This design was run with a modified .lib file in place of the original IHP SG13G2 PDK's. Gate delays, capacitances and power were changed (see the excerpt below), so these are not the results of the original IHP SG13G2. The PDK's .lef, .gds and wire RC files are unchanged.

`config.mk`:
```
export PLATFORM = ihp-sg13g2
export DESIGN_NAME = uart_tx_fsm
export DESIGN_NICKNAME = d
export VERILOG_FILES = /design/src/rtl/uart_tx_fsm.sv
export SDC_FILE = /design/constraint.sdc
export NUM_CORES = 1
export LEC_CHECK = 0
export BUFFER_PORTS_ARGS = -buffer_cell sg13g2_buf_2
export CORE_MARGIN = 22
export CORE_UTILIZATION = 30
export DETAILED_ROUTE_END_ITERATION = 8
export LIB_FILES = /design/modified/sg13g2_stdcell_typ_1p20V_25C.lib
export PLACE_DENSITY = 0.49
export SYNTH_ARGS = -nofsm -noshare
export SYNTH_HDL_FRONTEND = slang
export SYNTH_SLANG_ARGS = --single-unit
```
`constraint.sdc`:
```
create_clock -name CLK -period 0.8 [get_ports CLK]
set_input_delay 0.04 -clock CLK [delete_from_list [all_inputs] [get_ports CLK]]
set_output_delay 0.04 -clock CLK [all_outputs]
set_load 0.01 [all_outputs]
```
`src/rtl/uart_tx_fsm.sv`:
```
`default_nettype none
// ============================================================================
// Module      : uart_tx_fsm
// Description : UART transmit controller that steps start, LSB-first data,
//               optional parity and stop bits one per clock.
//               Define UART_TX_PARITY_EN to enable the parity bit.
// Revision    : 1.0 - initial release
// ============================================================================
module uart_tx_fsm #(
    parameter int DATA_WIDTH = 8
) (
    input  logic                  CLK,
    input  logic                  RST,
    input  logic [DATA_WIDTH-1:0] P_DATA,
    input  logic                  DATA_VALID,
    input  logic                  PAR_EN,
    input  logic                  PAR_TYP,
    output logic [1:0]            mux_sel,
    output logic                  ser_data,
    output logic                  par_bit,
    output logic                  busy
);

    localparam int CNT_W = (DATA_WIDTH > 1) ? $clog2(DATA_WIDTH) : 1;
    localparam logic [CNT_W-1:0] C_LAST = CNT_W'(DATA_WIDTH - 1);

    typedef enum logic [2:0] {
        ST_IDLE   = 3'd0,
        ST_START  = 3'd1,
        ST_DATA   = 3'd2,
        ST_PARITY = 3'd3,
        ST_STOP   = 3'd4
    } state_t;

    state_t                r_state;
    state_t                w_state_nxt;
    logic [CNT_W-1:0]      r_cnt;
    logic [CNT_W-1:0]      w_cnt_nxt;
    logic [DATA_WIDTH-1:0] r_data;
    logic                  r_ser_hold;
    logic                  w_load;

`ifdef UART_TX_PARITY_EN
    logic r_par_en;
    logic r_par_typ;
    logic r_par_hold;
    logic w_par_calc;
`else
    logic w_unused;
    assign w_unused = ^{PAR_EN, PAR_TYP};
`endif

    // Next-state logic; any encoding not listed falls back to IDLE
    always_comb begin
        w_state_nxt = ST_IDLE;
        w_cnt_nxt   = r_cnt;
        w_load      = 1'b0;
        case (r_state)
            ST_IDLE: begin
                if (DATA_VALID) begin
                    w_state_nxt = ST_START;
                    w_load      = 1'b1;
                end else begin
                    w_state_nxt = ST_IDLE;
                end
            end
            ST_START: begin
                w_state_nxt = ST_DATA;
                w_cnt_nxt   = '0;
            end
            ST_DATA: begin
                if (r_cnt == C_LAST) begin
                    w_cnt_nxt = '0;
`ifdef UART_TX_PARITY_EN
                    w_state_nxt = r_par_en ? ST_PARITY : ST_STOP;
`else
                    w_state_nxt = ST_STOP;
`endif
                end else begin
                    w_state_nxt = ST_DATA;
                    w_cnt_nxt   = r_cnt + CNT_W'(1);
                end
            end
`ifdef UART_TX_PARITY_EN
            ST_PARITY: w_state_nxt = ST_STOP;
`endif
            ST_STOP:   w_state_nxt = ST_IDLE;
            default: begin
                w_state_nxt = ST_IDLE;
                w_cnt_nxt   = '0;
            end
        endcase
    end

    always_ff @(posedge CLK or negedge RST) begin
        if (!RST) begin
            r_state    <= ST_IDLE;
            r_cnt      <= '0;
            r_data     <= '0;
            r_ser_hold <= 1'b0;
        end else begin
            r_state <= w_state_nxt;
            r_cnt   <= w_cnt_nxt;
            if (w_load) begin
                r_data <= P_DATA;
            end
            if (r_state == ST_DATA) begin
                r_ser_hold <= r_data[r_cnt];
            end
        end
    end

    // Outputs track the current bit while selected and hold it afterwards
    assign ser_data = (r_state == ST_DATA) ? r_data[r_cnt] : r_ser_hold;
    assign busy     = (r_state != ST_IDLE);

    always_comb begin
        mux_sel = 2'b01;
        case (r_state)
            ST_START:  mux_sel = 2'b00;
            ST_DATA:   mux_sel = 2'b10;
`ifdef UART_TX_PARITY_EN
            ST_PARITY: mux_sel = 2'b11;
`endif
            default:   mux_sel = 2'b01;
        endcase
    end

`ifdef UART_TX_PARITY_EN
    assign w_par_calc = (^r_data) ^ r_par_typ;

    always_ff @(posedge CLK or negedge RST) begin
        if (!RST) begin
            r_par_en   <= 1'b0;
            r_par_typ  <= 1'b0;
            r_par_hold <= 1'b0;
        end else begin
            if (w_load) begin
                r_par_en  <= PAR_EN;
                r_par_typ <= PAR_TYP;
            end
            if (r_state == ST_PARITY) begin
                r_par_hold <= w_par_calc;
            end
        end
    end

    assign par_bit = (r_state == ST_PARITY) ? w_par_calc : r_par_hold;
`else
    assign par_bit = 1'b0;
`endif

endmodule
`default_nettype wire

```
`ihp-sg13g2_excerpts/config.mk`:
```
# Some lines of ihp-sg13g2/config.mk
# The design's config.mk overrides what is set with ?=.
export DONT_USE_CELLS += \
sg13g2_lgcp_1 \
sg13g2_sighold \
sg13g2_slgcp_1 \
sg13g2_dfrbp_2
export MIN_ROUTING_LAYER    ?= Metal2
export MAX_ROUTING_LAYER    ?= Metal5
```
`ihp-sg13g2_excerpts/tech.lef`:
```
# Some lines of ihp-sg13g2/lef/sg13g2_tech.lef
LAYER Metal2
  TYPE ROUTING ;
  DIRECTION VERTICAL ;
  PITCH 0.48 ;
  WIDTH 0.20 ;
END Metal2
LAYER Metal3
  TYPE ROUTING ;
  DIRECTION HORIZONTAL ;
  PITCH 0.42 ;
  WIDTH 0.20 ;
END Metal3
LAYER Metal4
  TYPE ROUTING ;
  DIRECTION VERTICAL ;
  PITCH 0.48 ;
  WIDTH 0.20 ;
END Metal4
LAYER Metal5
  TYPE ROUTING ;
  DIRECTION HORIZONTAL ;
  PITCH 0.42 ;
  WIDTH 0.20 ;
END Metal5
# Some lines of ihp-sg13g2/lef/sg13g2_stdcell.lef
SITE CoreSite
  CLASS CORE ;
  SIZE 0.48 BY 3.78 ;
END CoreSite
```
`ihp-sg13g2_excerpts/setRC.tcl`:
```
# Some lines of ihp-sg13g2/setRC.tcl
# kohm/um and pF/um, for estimates until the routed wires are extracted.
set_layer_rc -layer Metal2 -resistance 2.53519E-03 -capacitance 1.69121E-04
set_layer_rc -layer Metal3 -resistance 1.54329E-03 -capacitance 1.82832E-04
set_layer_rc -layer Metal4 -resistance 6.31424E-04 -capacitance 1.66454E-04
set_layer_rc -layer Metal5 -resistance 6.84051E-04 -capacitance 8.57431E-05
set_wire_rc -signal -resistance 2.07259E-03 -capacitance 1.73072E-04
set_wire_rc -clock -resistance 2.48603E-03 -capacitance 1.44812E-04
```
`ihp-sg13g2_excerpts/modified/cells.lib`:
```
/* Modified .lib (not the original IHP SG13G2 values) */
/* Excerpt of the modified library that the flow read. Cells: for some kinds of gate, the type with
   the most total area after synthesis of run 1. It also covers part of the worst setup path after
   synthesis of run 1. Delay tables are given for some arcs of that path, cut to the rows and
   columns near its slews and loads. Of an arc's conditions, only those that set its delay on the
   path are kept. The other tables are samples, cut to their first index points. Other cells,
   attributes and tables are omitted. */
/* /design/modified/sg13g2_stdcell_typ_1p20V_25C.lib (modified) */
library (sg13g2_stdcell_typ_1p20V_25C) {
  delay_model : table_lookup;
  capacitive_load_unit (1,pf);
  leakage_power_unit : "1pW";
  time_unit : "1ns";
  voltage_unit : "1V";
  nom_voltage : 1.2;
  power_lut_template (POWER_7x7ds1) {
    variable_1 : input_transition_time;
    variable_2 : total_output_net_capacitance;
  }
  lu_table_template (TIMING_DELAY_7x7ds1) {
    variable_1 : input_net_transition;
    variable_2 : total_output_net_capacitance;
  }
  power_lut_template (passive_POWER_7x1ds1) {
    variable_1 : input_transition_time;
  }
  cell (sg13g2_a22oi_1) {
    area : 10.8486;
    cell_leakage_power : 319.389;
    pin (Y) {
      direction : "output";
      function : "!((A1*A2)+(B1*B2))";
      timing () {
        related_pin : "A1";
        timing_sense : negative_unate;
        timing_type : combinational;
        cell_rise (TIMING_DELAY_7x7ds1) {
          index_1 ("0.0186, 0.0966, 0.174");
          index_2 ("0.001, 0.0234, 0.039");
          values ( \
            "0.0313637, 0.107619, 0.15993", \
            "0.0475762, 0.126936, 0.179464", \
            "0.0572173, 0.143016, 0.196013" \
          );
        }
      }
    }
    pin (A1) {
      direction : "input";
      capacitance : 0.00360019;
    }
    pin (A2) {
      direction : "input";
      capacitance : 0.003591;
    }
    pin (B1) {
      direction : "input";
      capacitance : 0.00352393;
    }
    pin (B2) {
      direction : "input";
      capacitance : 0.00349785;
    }
  }
  cell (sg13g2_buf_16) {
    area : 45.36;
    cell_leakage_power : 1620.91;
    pin (X) {
      direction : "output";
      function : "A";
      timing () {
        related_pin : "A";
        timing_sense : positive_unate;
        timing_type : combinational;
        cell_rise (TIMING_DELAY_7x7ds1) {
          index_1 ("0.0186, 0.0966, 0.174");
          index_2 ("0.001, 0.3744");
          values ( \
            "0.0285445, 0.0662704", \
            "0.0477411, 0.0860758", \
            "0.0601933, 0.0995561" \
          );
        }
      }
      internal_power () {
        related_pin : "A";
        rise_power (POWER_7x7ds1) {
          index_1 ("0.0186, 0.0966, 0.174");
          index_2 ("0.001, 0.3744");
          values ( \
            "0.0607954, 0.0676552", \
            "0.0598394, 0.0646007", \
            "0.0608133, 0.0635572" \
          );
        }
      }
    }
    pin (A) {
      direction : "input";
      capacitance : 0.0189254;
    }
  }
  cell (sg13g2_dfrbpq_1) {
    area : 48.9888;
    cell_leakage_power : 929.139;
    pin (Q) {
      direction : "output";
      function : "IQ";
      timing () {
        related_pin : "CLK";
        timing_sense : non_unate;
        timing_type : rising_edge;
        cell_rise (TIMING_DELAY_7x7ds1) {
          index_1 ("0.0186, 0.0966");
          index_2 ("0.001, 0.0234, 0.039");
          values ( \
            "0.107855, 0.152874, 0.182762", \
            "0.133779, 0.179194, 0.209162" \
          );
        }
      }
    }
    pin (CLK) {
      direction : "input";
      capacitance : 0.00299125;
      internal_power () {
        rise_power (passive_POWER_7x1ds1) {
          index_1 ("0.0186, 0.0966");
          values ( \
            "0.0110468, 0.0106605" \
          );
        }
      }
    }
    pin (D) {
      direction : "input";
      capacitance : 0.00153319;
    }
    pin (RESET_B) {
      direction : "input";
      capacitance : 0.00549359;
    }
    ff (IQ,IQN) {
      clear : "RESET_B'";
      clocked_on : "CLK";
      next_state : "D";
    }
  }
  cell (sg13g2_inv_1) {
    area : 5.4432;
    cell_leakage_power : 120.336;
    pin (Y) {
      direction : "output";
      function : "!(A)";
      timing () {
        related_pin : "A";
        timing_sense : negative_unate;
        timing_type : combinational;
        cell_rise (TIMING_DELAY_7x7ds1) {
          index_1 ("0.0186, 0.0966, 0.174");
          index_2 ("0.001, 0.0234, 0.039");
          values ( \
            "0.0176856, 0.0730113, 0.110198", \
            "0.0342567, 0.109546, 0.148214", \
            "0.042535, 0.138486, 0.181664" \
          );
        }
      }
    }
    pin (A) {
      direction : "input";
      capacitance : 0.00346961;
    }
  }
  cell (sg13g2_mux2_1) {
    area : 18.144;
    cell_leakage_power : 421.24;
    pin (X) {
      direction : "output";
      function : "(!S*A0)+(S*A1)";
      timing () {
        related_pin : "A0";
        timing_sense : positive_unate;
        timing_type : combinational;
        cell_fall (TIMING_DELAY_7x7ds1) {
          index_1 ("0.0186, 0.0966, 0.174");
          index_2 ("0.001, 0.0234");
          values ( \
            "0.0826076, 0.145874", \
            "0.109466, 0.173658", \
            "0.129813, 0.195933" \
          );
        }
      }
      timing () {
        related_pin : "S";
        timing_sense : negative_unate;
        timing_type : combinational;
        when : "(A0 * !A1)";
        cell_fall (TIMING_DELAY_7x7ds1) {
          index_1 ("0.0186, 0.0966, 0.174");
          index_2 ("0.001, 0.0234");
          values ( \
            "0.117816, 0.173981", \
            "0.146193, 0.202297", \
            "0.164276, 0.22028" \
          );
        }
      }
      internal_power () {
        related_pin : "S";
        rise_power (POWER_7x7ds1) {
          index_1 ("0.0186, 0.0966, 0.174");
          index_2 ("0.001, 0.0234");
          values ( \
            "0.0111644, 0.0116326", \
            "0.0110521, 0.0114965", \
            "0.0110137, 0.011371" \
          );
        }
      }
    }
    pin (A0) {
      direction : "input";
      capacitance : 0.00319763;
    }
    pin (A1) {
      direction : "input";
      capacitance : 0.0033173;
    }
    pin (S) {
      direction : "input";
      capacitance : 0.00580786;
    }
  }
  cell (sg13g2_mux4_1) {
    area : 38.1024;
    pin (X) {
      direction : "output";
      function : "(A0*(!S0*!S1))+(A1*(S0*!S1))+(A2*(!S0*S1))+(A3*(S0*S1))";
      timing () {
        related_pin : "A3";
        timing_sense : positive_unate;
        timing_type : combinational;
        cell_fall (TIMING_DELAY_7x7ds1) {
          index_1 ("0.0186, 0.0966");
          index_2 ("0.001, 0.0234");
          values ( \
            "0.145899, 0.214702", \
            "0.171894, 0.240577" \
          );
        }
      }
    }
    pin (A0) {
      direction : "input";
      capacitance : 0.00319976;
    }
    pin (A1) {
      direction : "input";
      capacitance : 0.0031737;
    }
    pin (A2) {
      direction : "input";
      capacitance : 0.00319821;
    }
    pin (A3) {
      direction : "input";
      capacitance : 0.00326923;
    }
    pin (S0) {
      direction : "input";
      capacitance : 0.0094861;
    }
    pin (S1) {
      direction : "input";
      capacitance : 0.00577076;
    }
  }
  cell (sg13g2_nand2_1) {
    area : 7.2576;
    cell_leakage_power : 145.43;
    pin (Y) {
      direction : "output";
      function : "!(A*B)";
      timing () {
        related_pin : "A";
        timing_sense : negative_unate;
        timing_type : combinational;
        cell_rise (TIMING_DELAY_7x7ds1) {
          index_1 ("0.0186, 0.0966, 0.174");
          index_2 ("0.001, 0.0234");
          values ( \
            "0.0172657, 0.0660138", \
            "0.0332163, 0.0984299", \
            "0.0411763, 0.124114" \
          );
        }
      }
    }
    pin (A) {
      direction : "input";
      capacitance : 0.00256848;
    }
    pin (B) {
      direction : "input";
      capacitance : 0.00265053;
    }
  }
  cell (sg13g2_nor2_1) {
    area : 7.2576;
    cell_leakage_power : 142.628;
    pin (Y) {
      direction : "output";
      function : "!(A+B)";
      timing () {
        related_pin : "A";
        timing_sense : negative_unate;
        timing_type : combinational;
        cell_rise (TIMING_DELAY_7x7ds1) {
          index_1 ("0.0186, 0.0966");
          index_2 ("0.001, 0.0234, 0.039");
          values ( \
            "0.0327194, 0.134875, 0.204903", \
            "0.0511763, 0.159151, 0.229414" \
          );
        }
      }
    }
    pin (A) {
      direction : "input";
      capacitance : 0.00294946;
    }
    pin (B) {
      direction : "input";
      capacitance : 0.00283149;
    }
  }
  cell (sg13g2_tielo) {
    area : 7.2576;
    cell_leakage_power : 75.7809;
    pin (L_LO) {
      direction : "output";
      function : "0";
    }
  }
}
```
(results with the modified .lib)
==> Use of the excerpt's cells after synthesis of run 1 <==
{ "synth_cells_by_type": {"columns": ["cell", "count", "total_area_um2"], "rows": [
  ["dfrbpq_1", 15, 734.8],
  ["mux2_1", 14, 254.0],
  ["buf_16", 1, 45.4],
  ["mux4_1", 1, 38.1],
  ["nor2_1", 4, 29.0],
  ["inv_1", 5, 27.2],
  ["nand2_1", 3, 21.8],
  ["a22oi_1", 2, 21.7],
  ["tielo", 1, 7.3],
  ["other types (10)", 14, 143.3],
  ["total", 60, 1322.6]
]} }

==> Slew, load and delay along the worst setup path after synthesis of run 1 <==
No wires, ideal clock.
{ "synth_path_start": {"kind": "flip-flop to flip-flop", "launch_clock_arrival_ns": 0.0000} }
{ "synth_arcs": {"columns": ["cell", "pins", "edge_in_out", "input_slew_ns", "fanout", "output_load_pF", "arc_delay_ns"], "rows": [
  ["dfrbpq_1", "CLK -> Q", "rise -> rise", 0.0000, 1, 0.0192, 0.1383],
  ["buf_16", "A -> X", "rise -> rise", 0.0602, 8, 0.0361, 0.0424],
  ["mux2_1", "S -> X", "rise -> fall", 0.0127, 1, 0.0032, 0.1212],
  ["mux4_1", "A3 -> X", "fall -> fall", 0.0305, 1, 0.0032, 0.1565],
  ["mux2_1", "A0 -> X", "fall -> fall", 0.0332, 2, 0.0115, 0.1175]
]} }
{ "synth_capture": {"arrival_time_ns": 0.5758, "t_required_ns": 0.7112, "setup_slack_ns": 0.1354} }

(results with the modified .lib)
==> results of run 1 <==
per-stage QoR:
step | hold WS (ns) | power [mW]
floorplan | 0.107 | 2.51
global placement | 0.145 | 2.68
detailed placement | 0.146 | 2.67
CTS | 0.0477 | 2.99
global route | 0.0582 | 3.13
finish | 0.0475 | 2.96
Yosys cell counts (all sizes together):
library cell,number
dfrbpq,15
mux2,15
inv,5
nor2,4
buf,3
nand2,3
a21oi,2
a22oi,2
nand2b,2
nor2b,2
nor3,2
a21o,1
mux4,1
nand3,1
nand3b,1
tielo,1
worst reg2reg max path, stage delays in order (launching register included):
cell      delay, ns
dfrbpq_1       0.15
nor3_1         0.12
nand2_1        0.07
buf_1          0.10
mux2_1         0.13
cells in the final DEF, fill, tap and decap left out:
cell type / instances
a22oi_1: 2
a21o_1: 1
mux2_2: 1
buf_2: 20
tielo: 1
nor3_1: 2
buf_1: 4
nand2_1: 3
dfrbpq_2: 1
a21oi_1: 2
mux4_1: 1
nand2b_1: 2
nor2_1: 4
nand3_1: 1
dfrbpq_1: 14
nor2b_1: 2
mux2_1: 14
inv_1: 5
nand3b_1: 1
report_power, final:
group | internal [mW] | switching [mW]
Combinational | 0.630 | 0.338
Clock | 0.123 | 0.181
Sequential | 1.50 | 0.183
kinds of logic (layout without fill, tap and decap cells):
kind of cell | count (synthesis) | after routing
buffers and inverters | 8 | 29
and+or+nand+nor | 15 | 15
AOI/OAI and AO/OA | 5 | 5
muxes | 16 | 16
DFF | 15 | 15
other | 1 | 1
final timing paths:
path | startpoint | end
worst max-delay path | r_cnt[2] | ser_data
worst min-delay path | DATA_VALID | r_state[0]
worst max register to register | r_state[1] | r_data[2]
worst min register to register | r_state[2] | r_state[1]
max in group asynchronous | RST | r_data[3]
min in group asynchronous | RST | r_cnt[2]
metal layers:
| layer | wire (um) | vias up | global-route usage |
|---|---|---|---|
| Metal1 | - | 257 | - |
| Metal2 | 904 | 207 | 0.0572 |
| Metal3 | 1070 | 0 | 0.0460 |
| Metal4 | 0 | 0 | 0 |
| Metal5 | 0 | - | 0 |
area by class of cell:
type | count | area [um^2]
clock buffers | 6 | 54.4
fillers | 288 | 2780
inverters | 5 | 27.2
multi-input cells | 36 | 492
flip-flops and latches | 15 | 737
tie cells | 1 | 7.26
repair buffers | 18 | 156
sequential cells by signal, indices dropped and copies added, names as in the netlist:
| signal | cells |
|---|---|
| r_data | 8 |
| r_ser_hold | 1 |
| r_state | 3 |
| r_cnt | 3 |
==> flow_summary.json, run 1 <==
{
  "htreeDepth": 2,
  "synthMuxAreaShare": 0.236,
  "holdCritPathClass": "in -> reg",
  "grt_pass1_wl_um": 3150,
  "port_buffers": 14,
  "crit_path_top_delay_cell": "mux4_1",
  "placed_area_um2": 1420,
  "cts_resized": 0,
  "cap_violations": 0,
  "place_congestion": 0.489,
  "synth_xor_xnor_area_share": 0,
  "drc": 0,
  "floorplan.initialDensity": 0.311,
  "synth-simple-area-share": 0.0960,
  "setup_tns_ns": 0,
  "endpoint_kind": "output pin",
  "final_util": 0.346,
  "setup_viol": 0,
  "cts_hold_buf": 0,
  "status": "completed",
  "period_needed_ns": 0.740,
  "rsz0062_at_grt": "no",
  "cts_setup_buffers": 0,
  "critPathRequiredTime_ns": 0.76,
  "whs_path_depth": 3,
  "grt_overflow": 0,
  "peakVddDrop_mv": 27.4,
  "cts_tree": "done",
  "viasPerCell": 5.73,
  "ys_ff_latch": 15,
  "grt_pass1_vias": 509,
  "rr_worst_depth": 4,
  "clockBufferDepth": 2,
  "die_area_um2": 12200,
  "crit_top_cell": "mux2_1",
  "grt_max_degree": 9,
  "cts_made_buffers": 5,
  "period_share": 0.925,
  "tightest_slew_ns": 0.126,
  "yosysSeqAreaShare": 0.556,
  "reg2reg_slack_ns": 0.15,
  "cp_cell_sequence": "mux2_1 > mux4_1 > mux2_1 > buf_2",
  "synth_comb_area_leader": "multiplexers",
  "synthCells": 60,
  "placementRows": 17,
  "via_count": 464,
  "drtAntennaViolNets": 0,
  "synth_cell_types": 19,
  "slowest_delay_ns": 0.16,
  "synth_largest_area_cell": "dfrbpq_1",
  "core_region_area_um2": 4260,
  "setup.worst_path.class": "reg -> out",
  "clock_skew_ns": 0.00399,
  "taps": 0,
  "stdcell_count": 81,
  "leakage_nw": 240,
  "drv_fanout": 0,
  "insertion_delay_ns": 0.09,
  "syn_nets": 73,
  "antenna_found_initial": 0,
  "synth_top_area_share": 0.556,
  "max_freq_mhz": 1350,
  "routed_wl_um": 1970,
  "synthTopCellsByArea": "dfrbpq_1 (56%), mux2_1 (19%), buf_16 (3.4%)",
  "routedWlPerCell_um": 24.4,
  "crit_buf_inv": 1,
  "crit_cells": 4,
  "grtUsageTotal": 0.0255,
  "syn-cell-area_um2": 1320,
  "dr.pass1.iters": 3,
  "first_iter_violations": 19,
  "ios": 18,
  "diodes": 0,
  "dieHeight_um": 110,
  "root_buffer": "buf_2",
  "powerDensity_nw_per_um2": 2010,
  "cp.arrival_ns": 0.70,
  "avgSynthCellArea_um2": 22.0,
  "cp_top_family": "multiplexers",
  "dp.cells": 75,
  "hold_violations": 0,
  "dp_hpwl_um": 1480,
  "die_w_um": 110,
  "areaGrowthSynthToFinish_pct": 11.4,
  "yosysWarnings": 1,
  "cp_max_fo": 5,
  "timing.slew.headroom": 0.950,
  "start_kind": "flop",
  "drv_slew": 0,
  "numClockSinks": 15,
  "place_ws_ns": 0.114,
  "synth_compound_area_frac": 0.0397,
  "worst_slack_ns": 0.0599,
  "drive_gt1_frac": 0.272,
  "nets": 95,
  "postLayoutCellArea_um2": 1470,
  "path_clk_slew_ns": 0.03
}
Note: power is estimated with default switching activity, not from simulation.
==> inputs of run 2 (changes only) <==
==> constraint.sdc (replaced) <==
create_clock -name CLK -period 1 [get_ports CLK]
set_input_delay 0.05 -clock CLK [delete_from_list [all_inputs] [get_ports CLK]]
set_output_delay 0.05 -clock CLK [all_outputs]
set_load 0.01 [all_outputs]
(results with the modified .lib)
==> run 2 against run 1 <==
Final area decreased by 1.1%. Routed wire length increased by 1.3%. Critical path depth did not move. Clock-buffer cell count did not move. Via count shrank 2.2%. Register-to-register slack improved by 0.13 ns. Global-route usage grew 0.051 points. Flip-flop and latch count is the same. Sequential power fell by 20%. Critical endpoint unchanged.
==> flow_summary.json, run 2 (same netlist as run 1, synthesis figures left out) <==
{
  "period_needed_ns": 0.821,
  "final_common_cell": "buf_2",
  "setup.worst_path.class": "reg -> out",
  "die_area_um2": 12200,
  "setup_tns_ns": 0,
  "dieHeight_um": 110,
  "drv_slew": 0,
  "first_iter_violations": 46,
  "cts_made_buffers": 5,
  "clock_skew_ns": 0.00348,
  "antenna_found_initial": 0,
  "endpoint_kind": "output pin",
  "period_share": 0.821,
  "setup_viol": 0,
  "powerDensity_nw_per_um2": 1610,
  "floorplan.initialDensity": 0.311,
  "ios": 18,
  "via_count": 454,
  "multiInputGateArea_um2": 492,
  "timing.slew.headroom": 0.944,
  "cts_resized": 0,
  "cp_max_fo": 8,
  "htreeDepth": 2,
  "biggestRegsByFlops": "r_data x8, r_cnt x3, r_state x3",
  "viasPerCell": 5.75,
  "hold_violations": 0,
  "clockBufferDepth": 2,
  "numClockSinks": 15,
  "rsz0062_at_grt": "no",
  "peakVddDrop_mv": 8.84,
  "cts_hold_buf": 0,
  "diodes": 0,
  "drv_fanout": 0,
  "grt_pass1_wl_um": 3180,
  "largest_reg_flops": 8,
  "cp.arrival_ns": 0.77,
  "largest-register": "r_data",
  "grt_max_degree": 9,
  "status": "completed",
  "path_clk_slew_ns": 0.02,
  "drtAntennaViolNets": 0,
  "dp.cells": 73,
  "drc": 0,
  "grt_overflow": 0,
  "taps": 0,
  "root_buffer": "buf_2",
  "seqCellArea_um2": 735,
  "cts_setup_buffers": 0,
  "max_freq_mhz": 1220,
  "critPathRequiredTime_ns": 0.95,
  "holdCritPathClass": "in -> reg",
  "drive_gt1_frac": 0.266,
  "areaGrowthSynthToFinish_pct": 10.2,
  "placementRows": 17,
  "cap_violations": 0,
  "dr.pass1.iters": 3,
  "port_buffers": 14,
  "routedWlPerCell_um": 25.3,
  "start_kind": "flop",
  "final_cell_mix": "buf_2 (20), dfrbpq_1 (15), mux2_1 (14)",
  "stdcell_count": 79,
  "cts_tree": "done",
  "leakage_nw": 242,
  "core_region_area_um2": 4260,
  "insertion_delay_ns": 0.09,
  "dp_hpwl_um": 1540,
  "grt_pass1_vias": 512,
  "nFillCells": 285,
  "die_w_um": 110,
  "place_congestion": 0.490,
  "routed_wl_um": 2000,
  "tightest_slew_ns": 0.141,
  "nets": 93,
  "grtUsageTotal": 0.0260
}
[run 2: changes by cell type in the layout (fill, tap and decap cells not counted), sizes merged]
cell | before | now
buf | 24 | 22
[run 2: where the power goes]
part           internal [mW]  switching [mW]
logic                  0.495           0.253
clock network         0.0984           0.135
registers               1.20           0.165
total                   1.79           0.552
[run 2: path summary, 6_finish.rpt]
path,from,to,slack (ns),depth (start not counted)
min,P_DATA[5],r_data[5],0.09,2
max in group asynchronous,RST,r_data[4],0.75,2
min reg2reg,r_state[2],r_state[1],0.21,1
min in group asynchronous,RST,r_cnt[1],0.10,1
max reg2reg,r_cnt[2],r_ser_hold,0.28,3
max,r_cnt[2],ser_data,0.18,4
[run 2: cell type report]
type	instances	area share
flip-flops and latches	15	0.504
multi-input cells	36	0.337
repair buffers	16	0.0971
clock buffers	6	0.0374
inverters	5	0.0187
tie cells	1	0.00498
[run 2: metrics by stage]
stage	power (mW)	utilization	hold WS [ns]	cell area (um^2)	worst slack, ns
5_1_grt	2.48	0.342	0.0848	1460	0.118
6_report	2.34	0.342	0.0949	1460	0.179
2_1_floorplan	2.01	-	0.117	1320	0.335
3_3_place_gp	2.13	0.329	0.183	1400	0.260
4_1_cts	2.38	0.342	0.0897	1460	0.158
3_5_place_dp	2.14	0.329	0.183	1400	0.256
[run 2: metal layers]
layer | wire length (um) | vias to the layer above | GRT usage | part of all wire
Metal4 | 18 | 0 | 0 | 0.0090
Metal1 | - | 253 | - | -
Metal3 | 1050 | 2 | 0.0493 | 0.53
Metal2 | 927 | 199 | 0.0552 | 0.46
Metal5 | 0 | - | 0 | 0
[run 2: worst max-delay path: stages, from the launching register on]
cell and delay [ns]:
dfrbpq_1 0.20, mux2_1 0.17, mux4_1 0.16, mux2_1 0.11, buf_2 0.05
